`config.mk`:
```
export PLATFORM = ihp-sg13g2
export DESIGN_NAME = instr_mem_sync
export DESIGN_NICKNAME = d
export VERILOG_FILES = /design/src/rtl/instr_mem_sync.sv
export SDC_FILE = /design/constraint.sdc
export NUM_CORES = 1
export LEC_CHECK = 0
export ABC_AREA = 1
export ABC_CLOCK_PERIOD_IN_PS = 4000
export BUFFER_PORTS_ARGS = -buffer_cell sg13g2_buf_2
export CAP_MARGIN = 20
export CORE_MARGIN = 20
export CORE_UTILIZATION = 60
export DETAILED_ROUTE_END_ITERATION = 6
export GPL_TIMING_DRIVEN = 1
export PLACE_DENSITY_LB_ADDON = 0.12
export SYNTH_ARGS = -nofsm -noshare
export SYNTH_HDL_FRONTEND = slang
export SYNTH_SLANG_ARGS = --single-unit
```
`constraint.sdc`:
```
create_clock -name CLK -period 4 [get_ports CLK]
set_input_delay 0.4 -clock CLK [delete_from_list [all_inputs] [get_ports CLK]]
set_output_delay 0.4 -clock CLK [all_outputs]
set_load 0.005 [all_outputs]
```
`src/rtl/instr_mem_sync.sv`:
```
// Synchronous instruction memory with 1-cycle registered fetch, stall/flush and a
// run-time program-load port. After reset a hardware sweep fills the array with NOP_WORD.
module instr_mem_sync #(
  parameter int unsigned       DATA_W   = 16,
  parameter int unsigned       ADDR_W   = 8,
  parameter int unsigned       DEPTH    = 32,
  parameter logic [DATA_W-1:0] NOP_WORD = 16'h1000
) (
  input  logic              CLK,
  input  logic              RESET_N,
  input  logic [ADDR_W-1:0] ADDR,
  input  logic              FETCH_EN,
  input  logic              STALL,
  input  logic              FLUSH,
  input  logic              PROG_MODE,
  input  logic              PROG_WE,
  input  logic [ADDR_W-1:0] PROG_ADDR,
  input  logic [DATA_W-1:0] PROG_DATA,
  output logic [DATA_W-1:0] INSTRUCTION,
  output logic              INST_VALID,
  output logic              MEM_READY,
  output logic              PROG_ERR
);

  localparam int unsigned      IDX_W    = (DEPTH > 1) ? $clog2(DEPTH) : 1;
  localparam logic [ADDR_W:0]  DEPTH_L  = (ADDR_W + 1)'(DEPTH);
  localparam logic [IDX_W-1:0] LAST_IDX = IDX_W'(DEPTH - 1);

  typedef enum logic [1:0] {StClear, StReady, StLoad} state_e;

  state_e             state_q, state_d;
  logic [IDX_W-1:0]   clr_cnt_q, clr_cnt_d;
  logic [DATA_W-1:0]  inst_q, inst_d;
  logic               valid_q, valid_d;
  logic               err_q, err_d;

  logic [DATA_W-1:0]  mem [DEPTH];
  logic               mem_we;
  logic [IDX_W-1:0]   mem_widx;
  logic [DATA_W-1:0]  mem_wdata;

  logic               fetch_in_range;
  logic               prog_in_range;
  logic [DATA_W-1:0]  rd_word;

  // Full-width unsigned compare, so out-of-range addresses never alias into the array.
  assign fetch_in_range = ({1'b0, ADDR} < DEPTH_L);
  assign prog_in_range  = ({1'b0, PROG_ADDR} < DEPTH_L);
  assign rd_word        = fetch_in_range ? mem[ADDR[IDX_W-1:0]] : NOP_WORD;

  always_comb begin
    state_d   = state_q;
    clr_cnt_d = clr_cnt_q;
    inst_d    = inst_q;
    valid_d   = valid_q;
    err_d     = 1'b0;
    mem_we    = 1'b0;
    mem_widx  = PROG_ADDR[IDX_W-1:0];
    mem_wdata = PROG_DATA;
    unique case (state_q)
      StClear: begin
        mem_we    = 1'b1;
        mem_widx  = clr_cnt_q;
        mem_wdata = NOP_WORD;
        clr_cnt_d = clr_cnt_q + IDX_W'(1);
        inst_d    = NOP_WORD;
        valid_d   = 1'b0;
        if (clr_cnt_q == LAST_IDX) state_d = StReady;
      end
      StReady: begin
        if (FLUSH) begin
          inst_d  = NOP_WORD;
          valid_d = 1'b0;
        end else if (STALL) begin
          // hold INSTRUCTION and INST_VALID
        end else if (FETCH_EN) begin
          inst_d  = rd_word;
          valid_d = 1'b1;
        end else begin
          valid_d = 1'b0;
        end
        if (PROG_MODE) state_d = StLoad;
      end
      StLoad: begin
        inst_d  = NOP_WORD;
        valid_d = 1'b0;
        if (PROG_WE) begin
          if (prog_in_range) mem_we = 1'b1;
          else               err_d  = 1'b1;
        end
        if (!PROG_MODE) state_d = StReady;
      end
      default: state_d = StClear;
    endcase
  end

  always_ff @(posedge CLK or negedge RESET_N) begin
    if (!RESET_N) begin
      state_q   <= StClear;
      clr_cnt_q <= '0;
      inst_q    <= NOP_WORD;
      valid_q   <= 1'b0;
      err_q     <= 1'b0;
    end else begin
      state_q   <= state_d;
      clr_cnt_q <= clr_cnt_d;
      inst_q    <= inst_d;
      valid_q   <= valid_d;
      err_q     <= err_d;
    end
  end

  // Array is deliberately not reset; the CLEAR sweep initialises it.
  always_ff @(posedge CLK) begin
    if (mem_we) mem[mem_widx] <= mem_wdata;
  end

  assign INSTRUCTION = inst_q;
  assign INST_VALID  = valid_q;
  assign MEM_READY   = (state_q == StReady);
  assign PROG_ERR    = err_q;

endmodule

```
==> results of run 1 <==
==> final timing paths <==
check,startpoint,endpoint,slack (ns),cells past startpoint
min in group asynchronous,RESET_N,INST_VALID$_DFFE_PN0P_,0.28,1
worst max register to register,state_q[1]$_DFFE_PN0P_,mem[8][10]$_DFFE_PP_,1.67,12
worst max-delay path,state_q[1]$_DFFE_PN0P_,mem[8][10]$_DFFE_PP_,1.67,12
worst min register to register,mem[29][10]$_DFFE_PP_,mem[29][10]$_DFFE_PP_,0.28,2
max in group asynchronous,RESET_N,INSTRUCTION[1]$_DFFE_PN0P_,3.09,3
worst min-delay path,PROG_MODE,state_q[1]$_DFFE_PN0P_,0.24,3
==> registers in the layout (all words and copies together), names as in the netlist <==
register     flops
INSTRUCTION     16
INST_VALID       1
PROG_ERR         1
clr_cnt_q        5
mem            512
state_q          2
==> synth_stat cells <==
cell type	number
buf_4	34
nor2b_1	18
inv_4	2
or2_1	1
nor2_1	76
nand2_2	41
nand3b_1	40
a21oi_1	52
and2_1	1
nand2b_1	144
nand3_1	364
nand2_1	884
o21ai_1	531
a22oi_1	1
inv_1	206
nor2_2	15
nand2b_2	1
buf_8	105
xnor2_1	4
buf_1	122
nor4_2	1
dfrbpq_1	537
buf_2	55
nor3_1	11
tiehi	1
inv_2	4
a21oi_2	4
==> worst max-delay path, delay by kind of cell (launching register included) <==
family,cells,cell delay [ns]
AO/OA/AOI/OAI,2,0.27
buffers and inverters,6,0.87
flip-flops,1,0.22
AND/OR/NAND/NOR,4,0.82
==> per-layer routing <==
metal / part of all wire, % / GRT usage [%] / vias up / wire length, um
Metal1: - / - / 11800 / -
Metal2: 50 / 30.7 / 10700 / 53300
Metal3: 44 / 20.2 / 779 / 46800
Metal4: 5.3 / 0.628 / 15 / 5660
Metal5: 0.12 / 0 / - / 128
==> power by group through the flow <==
stage	clock, mW	combinational (mW)	sequential, mW
4_1_cts	5.25	3.56	10.1
3_3_place_gp	0	3.41	10.1
5_1_grt	5.44	4.03	10.2
2_1_floorplan	0	3.10	10.0
3_5_place_dp	0	3.52	10.2
6_report	5.25	3.61	10.1
==> stage by stage <==
stage	hold slack [ns]	std cells	util, %	instance area (um2)	setup slack, ns
global route	0.205	3973	69.9	57300	1.50
CTS	0.188	3973	69.9	57300	1.70
floorplan	0.265	3766	-	54000	2.68
global placement	0.274	3874	64.5	52800	1.65
finish	0.244	3973	69.9	57300	1.67
detailed placement	0.279	3874	64.5	52800	1.63
==> area by class of cell <==
class,count,area share [%]
Clock buffer,98,7.76
Clock inverter,1,0.00951
Tie cell,512,6.49
Sequential cell,537,45.9
Multi-Input combinational cell,2189,32.2
Inverter,212,2.05
Timing Repair Buffer,424,5.56
==> cell families (layout without fill, tap and decap cells) <==
| kind of cell | after synthesis | after routing | share of synthesized area [%] |
|---|---|---|---|
| xor+xnor | 4 | 4 | 0.116 |
| compound gates | 588 | 588 | 10.7 |
| buf+inv | 528 | 735 | 11.0 |
| other cells | 1 | 512 | 0.0144 |
| simple gates | 1597 | 1597 | 25.9 |
| flops | 537 | 537 | 52.3 |
==> impl_results.md, run 1 <==
- Status: finished, violations left
- Failing checks: max-fanout violations
- Commonest non-fill, non-tap cell in the layout: nand2_1
- Crit-path max cell delay: 0.32 ns
- Netlist cell types: 27
- Tapcells: 0
- Mapped cell area: 50300 um2
- Area contributors post-synth: dfrbpq_1 52%, nand2_1 13%, o21ai_1 9.6%
- Fmax: 429 MHz
- Data arrival, critical path: 2.52 ns
- RSZ-0062 raised after global routing: no
- Syn-to-layout area delta: 13.9%
- Starting Density: 61.4%
- CTS resizes: 0
- Final HPWL DP: 79900 um
- CP Launch Type: flip-flop
- CP Class: reg -> reg
- Max transition margin: 76.1%
- # fillers: 3911
- Final count of hold timing violations: 0
- Synth Register Bits: 537
- Hold-fix buffers at CTS: 0
- Port bufs: 57
- Pleak: 1860 nW
- Clock share of power: 27.6%
- Worst Max-Slew Pin Slew: 0.600 ns
- # nets final: 4000
- Pre-Repair DR Iteration Count: 5
- Setup repair bufs after CTS: 0
- CTS tree: built
- H-Tree Depth: 4
- Max_cap viols: 0
- Final wirelength: 106000 um
- Max-fanout violation count: 1
- FF/Latch Area: 26300 um2
- Cell taking the most area after synthesis: dfrbpq_1
- First-pass GRT wire length: 162000 um
- Most frequent cells in the layout: 884 x nand2_1, 537 x dfrbpq_1, 531 x o21ai_1
- CTS Buf Count: 85
- Fin crit period: 2.33 ns
- Die ar.: 109000 um2
- Initial antenna violation count: 0
- CP max-delay cell: nor2_2
- CTS clk-pin slew, worst paths: 0.02 ns
- Share of cells above drive strength 1: 5.64%
- Post-route ant nets: 0
- Area of the multi-input gates: 18400 um2
- # diodes: 0
- CTS Root Buffer Type: buf_16
- Internal power: 14.3 mW
- Vias in the first global route: 23.1k
- Gp weighted congestion: 0.482
- Final period utilization: 58.3%
- Cell Chain, Critical Path: nor2_2 > inv_4 > buf_1 > nor2_2 > a21oi_2 > inv_2 > nor2_2 > nand2_2 > buf_1 > buf_1 > buf_1 > o21ai_1
- Post-Synthesis Cells: 3255
- Synth top area share: 52.3%
- Number of vias per cell: 5.87
- CP max FO: 8
- Routed via count: 23.3k
- Largest net degree at the start of global routing: 17
- GRT Residual Overflow: 0
- Num rows: 75
- Final setup vio count: 0
- WL per Instance: 26.6 um
- Syn Area/Cell: 15.4 um2
- Sw Ratio: 24.8%
- Synth warn: 1
- Seq/Total Area, Yosys: 52.3%
- Critical Path RT: 4.18 ns
- Total I/O pin count: 58
- DRC: 0
- Die height: 329 um
- DR iter-0 viols: 1480
- CTS sink count: 537
- Logic pwr share: 19.0%
- Sequential fraction of design power: 53.4%
- Clock buffer depth: 3
- Peak VDD IR: 7.32 mV
- Slew Limit Fails: 0
- Setup TNS: 0 ns
- Cell Pwr Density: 332 nW/um2
- Die extent in x: 329 um
- Design Power: 19.0 mW
- Worst Skew: 0.00654 ns
- Hold Path Class: in -> reg
- Critical Path Sink Type: flip-flop
- Sw Pwr: 4.70 mW
- Tot GR Track Use: 12.6%
- Clock latency on the worst-skew pair: 0.33 ns
- CP most frequent cell: buf_1
- CORE AREA: 81900 um2
(Power assumes the default switching activity.)
==> run 2: changes to the inputs <==
- ABC_CLOCK_PERIOD_IN_PS: 4000 -> 1900
- CORE_UTILIZATION: 60 -> 56
- clock period: 4 -> 1.9 ns (I/O delays scaled with it)
==> impl_results.md, run 2 (synthesis results as in run 1) <==
- Status: finished, violations left
- Failing checks: max-fanout violations
- Metal4 Usage GRT: 0.698% (+0.070 points)
- Worst Max-Slew Pin Slew: 0.687 ns (+0.0873 ns)
- Initial antenna violation count: 0 (unchanged)
- Syn-to-layout area delta: 16.9%
- Vias in the first global route: 23.3k (+0.90%)
- Largest net degree at the start of global routing: 17 (unchanged)
- H-Tree Depth: 4 (unchanged)
- Dpl cell area: 54100 um2 (+2.5%)
- Post-route ant nets: 0 (unchanged)
- CTS tree: built
- CP max FO: 8 (unchanged)
- WL per Instance: 26.6 um (about the same)
- Setup TNS: 0 ns (unchanged)
- Die height: 340 um (+3.1%)
- Tot GR Track Use: 12.1% (-0.49 points)
- Gr busiest metal: Metal2
- Clock latency on the worst-skew pair: 0.34 ns (about the same)
- Commonest non-fill, non-tap cell in the layout: nand2_1
- R2R Path End: mem[20][11]$_DFFE_PP_
- Final setup vio count: 0 (unchanged)
- Port bufs: 57 (unchanged)
- Worst Skew: 0.0142 ns (+0.00766 ns)
- Starting Density: 57.0% (-4.3 points)
- Cell Pwr Density: 691 nW/um2 (+110%)
- Data arrival, critical path: 1.98 ns (-0.54 ns)
- Hold Path Class: in -> reg
- Clock buffer depth: 3 (unchanged)
- Max transition margin: 72.6% (-3.5 points)
- # fillers: 4380 (+12%)
- Gp weighted congestion: 0.519 (+7.7%)
- # diodes: 0 (unchanged)
- Most frequent cells in the layout: 884 x nand2_1, 537 x dfrbpq_1, 531 x o21ai_1
- GRT Metal2 Usage: 29.1% (-1.6 points)
- CP Class: reg -> reg
- Reg-to-reg slack, setup: 0.11 ns (-1.56 ns)
- Pleak: 2170 nW (+17%)
- Share of cells above drive strength 1: 8.82% (+3.2 points)
- Tapcells: 0 (unchanged)
- Post-route insts no fill: 4070 (+2.4%)
- Final period utilization: 94.3% (+36 points)
- Fin crit period: 1.79 ns (-0.541 ns)
- Area of the multi-input gates: 18400 um2 (unchanged)
- CTS Root Buffer Type: buf_16
- DRC: 0 (unchanged)
- Fmax: 558 MHz (+30%)
- Critical Path Sink Type: flip-flop
- CTS clk-pin slew, worst paths: 0.02 ns (about the same)
- Max_cap viols: 0 (unchanged)
- Die extent in x: 340 um (+3.1%)
- CP Capture Point: mem[20][11]$_DFFE_PP_
- Final HPWL DP: 81300 um (+1.7%)
- CTS Buf Count: 85 (unchanged)
- Crit. Startpoint: state_q[1]$_DFFE_PN0P_
- Most flop-heavy register: mem
- Die ar.: 115000 um2 (+6.3%)
- Metal3 usage: 19.6% (-0.55 points)
- Largest register FFs: 512 (unchanged)
- CTS sink count: 537 (unchanged)
- GRT Residual Overflow: 0 (unchanged)
- Final count of hold timing violations: 0 (unchanged)
- Total I/O pin count: 58 (unchanged)
- DR iter-0 viols: 1484 (+0.27%)
- # nets final: 4097 (+2.4%)
- First-pass GRT wire length: 164000 um (+1.7%)
- CP Launch Type: flip-flop
- FF/Latch Area: 26300 um2 (unchanged)
- Finished layout cell area: 58800 um2 (+2.6%)
- Number of vias per cell: 5.78 (-1.4%)
- Num rows: 78 (+4.0%)
- FF-to-FF path depth: 10 (-2)
- Pre-Repair DR Iteration Count: 7 (+2)
- Placed insts: 3959 (+2.2%)
- Peak VDD IR: 15.1 mV (+110%)
- Routed via count: 23.5k (+0.97%)
- Final Util: 66.6% (-3.3 points)
- CORE AREA: 88200 um2 (+7.6%)
- Critical Path RT: 2.09 ns (-2.09 ns)
- Slew Limit Fails: 0 (unchanged)
- Max-fanout violation count: 1 (unchanged)
- Reg-to-Reg Start: state_q[1]$_DFFE_PN0P_
- Final wirelength: 108000 um (+2.4%)
## run 2: changes by cell type in the layout (fill, tap and decap cells not counted), sizes merged
cell	delta
buf	+95
dlygate4sd3	+2
## run 2: repair_timing
| action | in CTS | in global routing |
|---|---|---|
| hold buffers | 2 | 0 |
| endpoints found under the hold margin | 2 | 0 |
| setup buffers | 0 | 10 |
| resized for setup | 0 | 3 |
| setup endpoints to repair | 0 | 51 |
## run 2: worst min-delay path by stage
stage                     startpoint                endpoint  slack, ns  cells after the start
6_report                    FETCH_EN  INST_VALID$_DFFE_PN0P_       0.07                      3
5_1_grt                     FETCH_EN  INST_VALID$_DFFE_PN0P_      0.007                      3
4_1_cts                     FETCH_EN  INST_VALID$_DFFE_PN0P_       0.02                      3
3_5_place_dp   mem[20][10]$_DFFE_PP_   mem[20][10]$_DFFE_PP_       0.28                      2
3_3_place_gp    mem[2][13]$_DFFE_PP_    mem[2][13]$_DFFE_PP_       0.28                      2
2_1_floorplan    mem[0][2]$_DFFE_PP_     mem[0][2]$_DFFE_PP_       0.26                      2
## run 2: cell type report
class	count	share of cell area, %
Clock buffer	98	7.57
Clock inverter	1	0.00926
Inverter	212	1.99
Multi-Input combinational cell	2189	31.4
Sequential cell	537	44.8
Tie cell	512	6.32
Timing Repair Buffer	521	7.97
## run 2: report_power, final
group	internal, mW	switching, mW
registers	20.2	1.16
logic	2.86	5.35
clock network	7.48	3.57
total	30.5	10.1
## run 2: per-layer routing
metal | wire, um | vias to the layer above
Metal1 | - | 12000
Metal2 | 54000 | 10800
Metal3 | 48100 | 719
Metal4 | 6230 | 11
Metal5 | 62 | -
## run 2: per-stage QoR
| stage | power [mW] | worst slack [ns] | hold slack (ns) |
|---|---|---|---|
| final | 40.6 | 0.109 | 0.0678 |
| after global routing | 42.2 | -0.0156 | 0.00717 |
| after CTS | 40.5 | 0.0143 | 0.0207 |
| after detailed placement | 29.5 | 0.0204 | 0.279 |
| after global placement | 29.2 | 0.112 | 0.275 |
| after floorplan | 27.6 | 0.623 | 0.265 |
## run 2: worst max-delay path: stages, from the launching register on
cell and delay, ns:
dfrbpq_1 0.21, nor2_2 0.14, buf_2 0.13, nand2_1 0.07
o21ai_1 0.09, nand2b_2 0.11, nor2_2 0.06, buf_2 0.22
nand2_2 0.25, buf_1 0.24, o21ai_1 0.13
